$ cat src/rtl/sq_bcd_display_pkg.sv
// Shared types and constants for the squarer BCD display block:
// conversion FSM states, field widths and 7-segment codes.
package sq_disp_pkg;

    typedef enum logic [1:0] {
        IDLE,
        CONV,
        DONE
    } conv_state_t;

    localparam int SQ_W       = 6;
    localparam int BCD_W      = 4;
    localparam int CONV_STEPS = 6;

    // Shift register layout: {tens, ones, bin}
    localparam int SHIFT_W = SQ_W + 2 * BCD_W;
    localparam int TENS_LO = SQ_W + BCD_W;
    localparam int ONES_LO = SQ_W;

    // Logical (active-high) segment codes, bit order {g,f,e,d,c,b,a}
    localparam logic [6:0] SEG_0     = 7'b0111111;
    localparam logic [6:0] SEG_1     = 7'b0000110;
    localparam logic [6:0] SEG_2     = 7'b1011011;
    localparam logic [6:0] SEG_3     = 7'b1001111;
    localparam logic [6:0] SEG_4     = 7'b1100110;
    localparam logic [6:0] SEG_5     = 7'b1101101;
    localparam logic [6:0] SEG_6     = 7'b1111101;
    localparam logic [6:0] SEG_7     = 7'b0000111;
    localparam logic [6:0] SEG_8     = 7'b1111111;
    localparam logic [6:0] SEG_9     = 7'b1101111;
    localparam logic [6:0] SEG_BLANK = 7'b0000000;

    // Double-dabble correction: a nibble of 5 or more gets 3 added so the
    // following left shift carries correctly into the next BCD digit.
    function automatic logic [BCD_W-1:0] add3_if_ge5(input logic [BCD_W-1:0] nib);
        return (nib >= 4'd5) ? nib + 4'd3 : nib;
    endfunction

endpackage

$ cat src/rtl/sq_bcd_display_if.sv
// Conversion request/result bundle between the squarer side and the
// display block. The requester drives load/sq_in; the display block
// returns status and the last completed BCD digits.
interface sq_bcd_display_if;
    import sq_disp_pkg::*;

    logic             load;
    logic [SQ_W-1:0]  sq_in;
    logic             busy;
    logic             done;
    logic [BCD_W-1:0] tens;
    logic [BCD_W-1:0] ones;

    modport master (
        output load,
        output sq_in,
        input  busy,
        input  done,
        input  tens,
        input  ones
    );

    modport slave (
        input  load,
        input  sq_in,
        output busy,
        output done,
        output tens,
        output ones
    );

endinterface

$ cat src/rtl/sq_bcd_display_seg7_decode.sv
// Combinational BCD nibble to logical 7-segment code. Non-BCD values
// (10..15) produce a blank digit.
module seg7_decode
    import sq_disp_pkg::*;
(
    input  logic [BCD_W-1:0] digit,
    output logic [6:0]       seg
);

    // Table lookup of the segment pattern for one digit
    always_comb begin
        seg = SEG_BLANK;
        case (digit)
            4'd0:    seg = SEG_0;
            4'd1:    seg = SEG_1;
            4'd2:    seg = SEG_2;
            4'd3:    seg = SEG_3;
            4'd4:    seg = SEG_4;
            4'd5:    seg = SEG_5;
            4'd6:    seg = SEG_6;
            4'd7:    seg = SEG_7;
            4'd8:    seg = SEG_8;
            4'd9:    seg = SEG_9;
            default: seg = SEG_BLANK;
        endcase
    end

endmodule

$ cat src/rtl/sq_bcd_display.sv
// Two-digit display driver for the 3-bit squarer result. A load strobe
// starts a six-step double-dabble conversion; the finished digits are
// time-multiplexed onto a shared 7-segment bus with leading-zero blanking.
module sq_bcd_display
    import sq_disp_pkg::*;
#(
    parameter int REFRESH_DIV    = 1000,
    parameter bit SEG_ACTIVE_LOW = 1'b1
)(
    input  logic              clk,
    input  logic              rst_n,
    sq_bcd_display_if.slave   bus,
    output logic [6:0]        seg,
    output logic [1:0]        an
);

    localparam int               RCNT_W   = (REFRESH_DIV > 1) ? $clog2(REFRESH_DIV) : 1;
    localparam logic [RCNT_W-1:0] RCNT_MAX = RCNT_W'(REFRESH_DIV - 1);

    conv_state_t        state, state_next;
    logic [SHIFT_W-1:0] shift_q, shift_next, shift_step;
    logic [2:0]         cnt_q, cnt_next;
    logic               update_digits;

    logic [BCD_W-1:0]   tens_q, ones_q;
    logic               shown_q;

    logic [RCNT_W-1:0]  refresh_cnt;
    logic               digit_sel;

    logic [6:0]         tens_seg, ones_seg;
    logic [6:0]         seg_logic;
    logic [1:0]         an_logic;

    // One double-dabble iteration: correct both BCD nibbles, then shift left
    always_comb begin
        logic [SHIFT_W-1:0] adj;
        adj = shift_q;
        adj[TENS_LO +: BCD_W] = add3_if_ge5(shift_q[TENS_LO +: BCD_W]);
        adj[ONES_LO +: BCD_W] = add3_if_ge5(shift_q[ONES_LO +: BCD_W]);
        shift_step = {adj[SHIFT_W-2:0], 1'b0};
    end

    // Conversion FSM next-state logic; the last CONV step also publishes the digits
    always_comb begin
        state_next    = state;
        shift_next    = shift_q;
        cnt_next      = cnt_q;
        update_digits = 1'b0;
        case (state)
            IDLE: begin
                if (bus.load) begin
                    shift_next = {{(2 * BCD_W){1'b0}}, bus.sq_in};
                    cnt_next   = 3'd0;
                    state_next = CONV;
                end
            end
            CONV: begin
                shift_next = shift_step;
                cnt_next   = cnt_q + 3'd1;
                if (cnt_q == 3'(CONV_STEPS - 1)) begin
                    state_next    = DONE;
                    update_digits = 1'b1;
                end
            end
            DONE: begin
                state_next = IDLE;
            end
            default: begin
                state_next = IDLE;
            end
        endcase
    end

    // Conversion FSM state, shift register and step counter
    always_ff @(posedge clk or negedge rst_n) begin
        if (!rst_n) begin
            state   <= IDLE;
            shift_q <= '0;
            cnt_q   <= 3'd0;
        end else begin
            state   <= state_next;
            shift_q <= shift_next;
            cnt_q   <= cnt_next;
        end
    end

    // Displayed digits only change when a conversion completes, never mid-way
    always_ff @(posedge clk or negedge rst_n) begin
        if (!rst_n) begin
            tens_q  <= '0;
            ones_q  <= '0;
            shown_q <= 1'b0;
        end else if (update_digits) begin
            tens_q  <= shift_step[TENS_LO +: BCD_W];
            ones_q  <= shift_step[ONES_LO +: BCD_W];
            shown_q <= 1'b1;
        end
    end

    // Free-running refresh counter; each wrap hands the bus to the other digit
    always_ff @(posedge clk or negedge rst_n) begin
        if (!rst_n) begin
            refresh_cnt <= '0;
            digit_sel   <= 1'b0;
        end else if (refresh_cnt == RCNT_MAX) begin
            refresh_cnt <= '0;
            digit_sel   <= ~digit_sel;
        end else begin
            refresh_cnt <= refresh_cnt + 1'b1;
        end
    end

    seg7_decode u_tens_dec (
        .digit (tens_q),
        .seg   (tens_seg)
    );

    seg7_decode u_ones_dec (
        .digit (ones_q),
        .seg   (ones_seg)
    );

    // Select the active digit, blanking a leading zero and anything before the first result
    always_comb begin
        seg_logic = SEG_BLANK;
        an_logic  = 2'b00;
        if (shown_q) begin
            if (digit_sel) begin
                if (tens_q != '0) begin
                    seg_logic = tens_seg;
                    an_logic  = 2'b10;
                end
            end else begin
                seg_logic = ones_seg;
                an_logic  = 2'b01;
            end
        end
    end

    assign seg = SEG_ACTIVE_LOW ? ~seg_logic : seg_logic;
    assign an  = SEG_ACTIVE_LOW ? ~an_logic  : an_logic;

    assign bus.busy = (state == CONV);
    assign bus.done = (state == DONE);
    assign bus.tens = tens_q;
    assign bus.ones = ones_q;

endmodule

$ cat src/flat_wrapper.sv
// flat-port wrapper written by rule: the top's interface ports become plain ports
module sq_bcd_display_flat import sq_disp_pkg::*;
#(
    parameter int REFRESH_DIV    = 1000,
    parameter bit SEG_ACTIVE_LOW = 1'b1
)
  (clk, rst_n, seg, an, bus_load, bus_sq_in, bus_busy, bus_done, bus_tens, bus_ones);
  sq_bcd_display_if bus_i ();
  input  logic clk;
  input  logic rst_n;
  output logic [6:0] seg;
  output logic [1:0] an;
  input wire logic [$bits(bus_i.load)-1:0] bus_load;
  input wire logic [$bits(bus_i.sq_in)-1:0] bus_sq_in;
  output wire logic [$bits(bus_i.busy)-1:0] bus_busy;
  output wire logic [$bits(bus_i.done)-1:0] bus_done;
  output wire logic [$bits(bus_i.tens)-1:0] bus_tens;
  output wire logic [$bits(bus_i.ones)-1:0] bus_ones;
  assign bus_i.load = bus_load;
  assign bus_i.sq_in = bus_sq_in;
  assign bus_busy = bus_i.busy;
  assign bus_done = bus_i.done;
  assign bus_tens = bus_i.tens;
  assign bus_ones = bus_i.ones;
  sq_bcd_display #(.REFRESH_DIV(REFRESH_DIV), .SEG_ACTIVE_LOW(SEG_ACTIVE_LOW)) u_core (.clk(clk), .rst_n(rst_n), .bus(bus_i), .seg(seg), .an(an));
endmodule
$ cat config.mk
export PLATFORM = ihp-sg13g2
export DESIGN_NAME = sq_bcd_display_flat
export DESIGN_NICKNAME = d
export VERILOG_FILES = /design/src/rtl/sq_bcd_display_pkg.sv /design/src/rtl/sq_bcd_display_if.sv /design/src/rtl/sq_bcd_display_seg7_decode.sv /design/src/rtl/sq_bcd_display.sv /design/src/flat_wrapper.sv
export SDC_FILE = /design/constraint.sdc
export NUM_CORES = 1
export LEC_CHECK = 0
export ABC_AREA = 1
export ABC_CLOCK_PERIOD_IN_PS = 2000
export BUFFER_PORTS_ARGS = -buffer_cell sg13g2_buf_4
export CORE_MARGIN = 25
export CORE_UTILIZATION = 39
export CTS_CLUSTER_DIAMETER = 30
export CTS_CLUSTER_SIZE = 6
export DETAILED_ROUTE_END_ITERATION = 12
export PLACE_DENSITY = 0.67
export SLEW_MARGIN = 20
export SYNTH_ARGS = -nofsm -noshare
export SYNTH_HDL_FRONTEND = slang
export SYNTH_SLANG_ARGS = --single-unit
$ cat constraint.sdc
create_clock -name clk -period 2 [get_ports clk]
set_clock_uncertainty 0.15 [all_clocks]
set_input_delay 0.2 -clock clk [delete_from_list [all_inputs] [get_ports clk]]
set_output_delay 0.2 -clock clk [all_outputs]
set_load 0.02 [all_outputs]
==> reports/summary.txt, run 1 <==
status -> finished clean
sequential power share -> 51.2%
tapcell count -> 0
max layer used -> Metal4
MaxCap Viol Count -> 0
Max Clk Rate -> 682.8 MHz
Rows -> 25
Final period util -> 73.23%
final WL -> 6459 microns
CP bufs+invs -> 2
slowest stage delay, CP -> 260 ps
worst-case reg-to-reg path depth -> 7
Post-Place Worst Slack -> 730.1 ps
Post-DP HPWL -> 5037 microns
Peak VDD IR -> 6210 uV
Synth area leader -> dfrbpq_1
via count -> 1819
CP Data Required Time -> 1650 ps
CP startpoint kind -> flip-flop
Yosys top cell area share -> 51.59%
Metal2 Routed Length -> 3061 microns
H-tree depth -> 3
Ys Warns -> 1
share of cells above drive strength 1 -> 13.73%
Post-Syn Nets -> 267
Initial DRC Count -> 65
1st-pass router iterations -> 4
Core Util, Final -> 47.15%
Worst path depth -> 6
Synth area leaders -> dfrbpq_1, o21ai_1, nand2_1
# IOs -> 28
Port Buffers -> 27
RSZ-0062 raised after global routing -> no
Synth Instances -> 258
Slew HR -> 89.45%
ANT cells -> 0
CP max stage cell -> dfrbpq_1
worst setup path class -> flip-flop to output pin
first-pass GRT wire length -> 10860 microns
critical path, cell by cell -> inv_1 > a21oi_1 > a21oi_1 > o21ai_1 > a21oi_1 > buf_4
total track usage -> 4.342%
critical path's most frequent cell -> a21oi_1
Post-CTS Hold Fix Bufs -> 2
DRT antenna net count -> 0
die area -> 21740 sq um
Clock power frac -> 11.3%
pin count of the biggest net entering global routing -> 9
Metal4 routed WL -> 138 microns
vias in the first global route -> 1864
CTS clk-pin slew, worst paths -> 50 ps
Final Power -> 2990 uW
Yosys reg bits -> 39
max-fanout violation count -> 0
Worst Path Max Fanout -> 7
Starting Density -> 40.42%
worst skew pair latency -> 220 ps
clock root cell -> buf_4
Slew @ Worst Pin -> 264.6 ps
Final setup violation count -> 0
post-layout min period -> 1465 ps
fin nets -> 316
combinational group share of total power -> 37.5%
die width -> 147.4 microns
Final Slew Violations -> 0
post-CTS setup buffer count -> 0
drt drc -> 0
PnR worst setup slack -> 535.4 ps
core area -> 9163 sq um
CP Data Arrival Time -> 1110 ps
crit-path leading delay family -> compound AO/OA/AOI/OAI gates
Post-Syn Area -> 3703 sq um
CTS tree -> built
Final Hold Viols -> 0
Metal3 WL -> 3260 microns
P&R area growth vs syn -> 16.66%
Final GP Congestion -> 0.5080
Switch Pwr -> 968.7 uW
Post-Syn Area per Cell -> 14.35 sq um
Vias/cell -> 5.944
maximum clock insertion buffer count -> 2
CTS Buf Count -> 9
CTS sink cnt -> 39
Net Sw Frac -> 32.40%
setup TNS -> 0 ps
Crit. End Element -> output pin
Unique masters post-synth -> 23
power density over the cells -> 692.1 nW/um^2
Cell Int Power -> 2021 uW
initial antenna violation count -> 0
Tightest Hold Check Type -> input pin to async pin
PostCTS Resize Cnt -> 0
post-synthesis sequential area ratio -> 51.59%
die height -> 147.4 microns
wire per inst -> 21.11 microns
Pleak -> 0.3253 uW
total gr overflow -> 0
## final timing paths
path                                                  from                               to  slack, ps
hold reg to reg            u_core.refresh_cnt[0]$_DFF_PN0_  u_core.refresh_cnt[0]$_DFF_PN0_        130
setup / recovery            u_core.bus.ones[2]$_DFFE_PN0P_                           seg[3]        540
setup reg to reg               u_core.cnt_q[0]$_DFFE_PN0P_   u_core.bus.tens[0]$_DFFE_PN0P_        730
hold / removal                                       rst_n    u_core.shift_q[5]$_DFFE_PN0P_         20
max in group asynchronous                            rst_n  u_core.refresh_cnt[2]$_DFF_PN0_       1240
min in group clk                              bus_sq_in[5]    u_core.shift_q[5]$_DFFE_PN0P_         70
## worst register-to-register path, stage by stage, from the launching register on
cell and delay [ps]:
dfrbpq_1 190, inv_1 50, nor3_1 170, nand2_2 130
inv_1 130, buf_1 170, nand3_1 100, o21ai_1 50
## final cells by class
| class | instances | area, sq um |
|---|---|---|
| clock buffers | 9 | 130.6 |
| fillers | 552 | 4843 |
| multi-input cells | 174 | 1522 |
| inverters | 42 | 230.4 |
| clock inverters | 1 | 5.443 |
| flip-flops and latches | 39 | 1911 |
| repair buffers | 41 | 520.7 |
## per-stage QoR
stage | hold WS (ps) | cells | area [sq um]
after floorplan | 107.8 | 258 | 3703
after global placement | 119.1 | 293 | 4135
after detailed placement | 122.5 | 293 | 4135
after CTS | 1.135 | 305 | 4304
after global routing | 1.217 | 306 | 4320
final | 22.16 | 306 | 4320
## cell usage in the layout, fill, tap and decap left out, types with 4 or more instances in the layout
master / synthesis / layout
xnor2_1: 4 / 4
nor2_1: 27 / 27
a21o_1: 4 / 4
a22oi_1: 4 / 4
a21oi_1: 21 / 21
nand3_1: 15 / 15
o21ai_1: 36 / 36
buf_1: 1 / 11
nor3_1: 8 / 8
nand2_1: 43 / 43
inv_1: 41 / 42
buf_4: 0 / 36
dfrbpq_1: 39 / 39
## metal layers
layer | track usage, % | vias to the layer above
Metal5 | 0 | -
Metal4 | 0 | 0
Metal3 | 7.532 | 31
Metal2 | 10.10 | 816
Metal1 | - | 972
## power by group through the flow
stage               registers (uW)  clock network [uW]  logic (uW)
floorplan                     1540                   0         679
global placement              1540                   0        1120
detailed placement            1540                   0        1130
CTS                           1530                 345        1130
global route                  1560                 381        1260
finish                        1530                 338        1120
## cell families after synthesis
logic type,count (synthesis),synth area share (%)
AO/OA/AOI/OAI,65,16.51
XOR/XNOR,5,1.960
buffers and inverters,45,7.301
flip-flops,39,51.59
AND/OR/NAND/NOR,104,22.64
## state kept, by name, summed over array words and instances (netlist names)
register	flops
u_core.bus.tens	4
u_core.shown_q	1
u_core.shift_q	14
u_core.bus.ones	4
u_core.cnt_q	3
u_core.digit_sel	1
u_core.state	2
u_core.refresh_cnt	10
## synthesized netlist by cell type
| master | number |
|---|---|
| a21o_1 | 4 |
| a21oi_1 | 21 |
| a22oi_1 | 4 |
| buf_1 | 1 |
| buf_2 | 1 |
| buf_8 | 1 |
| dfrbpq_1 | 39 |
| inv_1 | 41 |
| inv_2 | 1 |
| nand2_1 | 43 |
| nand2_2 | 2 |
| nand2b_1 | 3 |
| nand3_1 | 15 |
| nand3b_1 | 1 |
| nand4_1 | 1 |
| nor2_1 | 27 |
| nor2_2 | 2 |
| nor3_1 | 8 |
| nor3_2 | 1 |
| nor4_1 | 1 |
| o21ai_1 | 36 |
| xnor2_1 | 4 |
| xor2_1 | 1 |
No activity file was read; power rests on OpenSTA's default activity.
==> run 2: changes to the inputs <==
Settings changed: ABC_CLOCK_PERIOD_IN_PS 2000 to 1200, PLACE_DENSITY 0.67 to 0.7.
Clock period 2 ns to 1.2 ns, I/O delays scaled along.
==> reports/summary.txt, run 2 (synthesized netlist as in run 1, its figures left out) <==
MaxCap Viol Count -> 0 (unchanged)
R2R Setup Slk -> 130 ps (-600 ps)
Vias/cell -> 5.731 (-3.6%)
Final Slew Violations -> 0 (unchanged)
die width -> 147.4 microns (unchanged)
via count -> 1960 (+7.8%)
share of cells above drive strength 1 -> 26.32% (+13 points)
die area -> 21740 sq um (unchanged)
worst setup path class -> flip-flop to output pin
vias in the first global route -> 2037 (+9.3%)
CP startpoint kind -> flip-flop
DRT antenna net count -> 0 (unchanged)
die height -> 147.4 microns (unchanged)
Tightest Hold Check Type -> input pin to flip-flop
Post-DP HPWL -> 5061 microns (+0.47%)
final WL -> 7085 microns (+9.7%)
max reg flops -> 14 (unchanged)
Biggest register -> u_core.shift_q
tapcell count -> 0 (unchanged)
1st-pass router iterations -> 4 (unchanged)
Final Hold Viols -> 0 (unchanged)
Starting Density -> 40.42% (unchanged)
clock root cell -> buf_4
critical path, cell by cell -> a21oi_2 > buf_2 > o21ai_1 > nand3_1 > nand3_1 > buf_4
commonest non-fill, non-tap cell in the layout -> nand2_1
CTS sink cnt -> 39 (unchanged)
Initial DRC Count -> 118 (+82%)
worst-case reg-to-reg path depth -> 6 (-1)
Final period util -> 105.0%
Slew HR -> 91.48% (+2.0 points)
CP Data Required Time -> 930 ps (-720 ps)
Filler cells -> 538 (-2.5%)
Pleak -> 0.2982 uW (-8.3%)
worst skew pair latency -> 220 ps (about the same)
fin nets -> 352 (+11%)
failing checks -> negative setup slack
hold slack -> 30.54 ps (+8.387 ps)
wire per inst -> 20.72 microns (-1.9%)
total gr overflow -> 0 (unchanged)
CP max stage cell -> dfrbpq_2
most frequent cells in the layout -> nand2_1, inv_1, o21ai_1, buf_4, buf_1
pin count of the biggest net entering global routing -> 9 (unchanged)
RSZ-0062 raised after global routing -> yes
maximum clock insertion buffer count -> 2 (unchanged)
Worst Path Max Fanout -> 4 (-3)
CP Data Arrival Time -> 990 ps (-120 ps)
R2R Path Start -> u_core.refresh_cnt[0]$_DFF_PN0_
slowest stage delay, CP -> 230 ps (-30 ps)
Max Clk Rate -> 793.3 MHz
drt drc -> 0 (unchanged)
status -> complete, but fails checks
total track usage -> 4.531% (+0.19 points)
Design Area, Final -> 4848 sq um (+12%)
Peak VDD IR -> 11670 uV (+88%)
Final setup violation count -> 6 (+6)
ANT cells -> 0 (unchanged)
hold depth -> 4
crit path launch -> u_core.bus.tens[0]$_DFFE_PN0P_
Hold Crit Start -> bus_sq_in[2]
Crit. End Element -> output pin
PnR worst setup slack -> -60.50 ps (-595.9 ps)
Final GP Congestion -> 0.5041 (-0.77%)
R2R Path End -> u_core.refresh_cnt[8]$_DFF_PN0_
critical path's most frequent cell -> nand3_1
CTS clk-pin slew, worst paths -> 40 ps (about the same)
power density over the cells -> 1136 nW/um^2 (+64%)
CTS tree -> built
Hold EP -> u_core.shift_q[2]$_DFFE_PN0P_
first-pass GRT wire length -> 11330 microns (+4.3%)
Rows -> 25 (unchanged)
Slew @ Worst Pin -> 213.5 ps (-51.09 ps)
# IOs -> 28 (unchanged)
H-tree depth -> 3 (unchanged)
core area -> 9163 sq um (unchanged)
biggest registers after layout -> u_core.shift_q x14, u_core.refresh_cnt x10
P&R area growth vs syn -> 30.92%
sequential cell area -> 1927 sq um (+0.85%)
CTS Buf Count -> 9 (unchanged)
post-layout min period -> 1261 ps
placed instance area -> 4213 sq um (+1.9%)
Port Buffers -> 27 (unchanged)
initial antenna violation count -> 0 (unchanged)
multi-input logic area -> 1629 sq um (+7.0%)
max-fanout violation count -> 0 (unchanged)
-- run 2: cell types whose count changed in the layout (fill, tap and decap cells not counted), sizes merged --
cell / change
buf: +33
dlygate4sd3: +3
-- run 2: critical path: cells and delay by family, from the launching register on --
family	cells	cell delay, ps
compound gates	2	170
flops	1	230
buf+inv	2	200
simple gates	2	180
-- run 2: stage by stage --
step | setup TNS [ps] | util (%) | total power (uW) | cells | setup WS, ps
detailed placement | 0 | 45.98 | 4484 | 301 | 80.68
CTS | -117.1 | 51.52 | 5337 | 335 | -36.75
floorplan | 0 | - | 3695 | 258 | 108.0
finish | -237.3 | 52.91 | 5505 | 342 | -60.50
global route | -764.5 | 52.91 | 5865 | 342 | -136.0
global placement | 0 | 45.98 | 4459 | 301 | 90.45
-- run 2: worst max-delay path by stage --
| stage | end | cells after the start |
|---|---|---|
| final | seg[6] | 6 |
| after CTS | seg[6] | 6 |
| after global routing | seg[3] | 7 |
| after floorplan | seg[1] | 5 |
| after detailed placement | seg[3] | 7 |
| after global placement | seg[3] | 7 |
-- run 2: area by class of cell --
cell class              instances  share of cell area (%)
flip-flops and latches         39                   39.75
multi-input cells             174                   33.61
repair buffers                 77                   18.56
inverters                      42                   5.277
clock buffers                   9                   2.695
clock inverters                 1                  0.1123
-- run 2: repair_timing --
action,CTS,global route
setup buffers,18,7
hold buffers,6,0
setup endpoints to repair,8,12
endpoints found under the hold margin,5,0
pin swaps,11,13
gates resized for setup,39,13
-- run 2: metal layers --
| metal | routed length (microns) | vias to the layer above | part of all wire (%) | track usage, % |
|---|---|---|---|---|
| Metal2 | 3563 | 862 | 50 | 11.01 |
| Metal4 | 301 | 0 | 4.2 | 0 |
| Metal3 | 3220 | 54 | 45 | 7.500 |
| Metal5 | 0 | - | 0 | 0 |
| Metal1 | - | 1044 | - | - |
-- run 2: power breakdown --
part	internal [uW]	total, uW	switching [uW]
registers	2350	2580	231
clock network	277	549	272
logic	1090	2380	1290
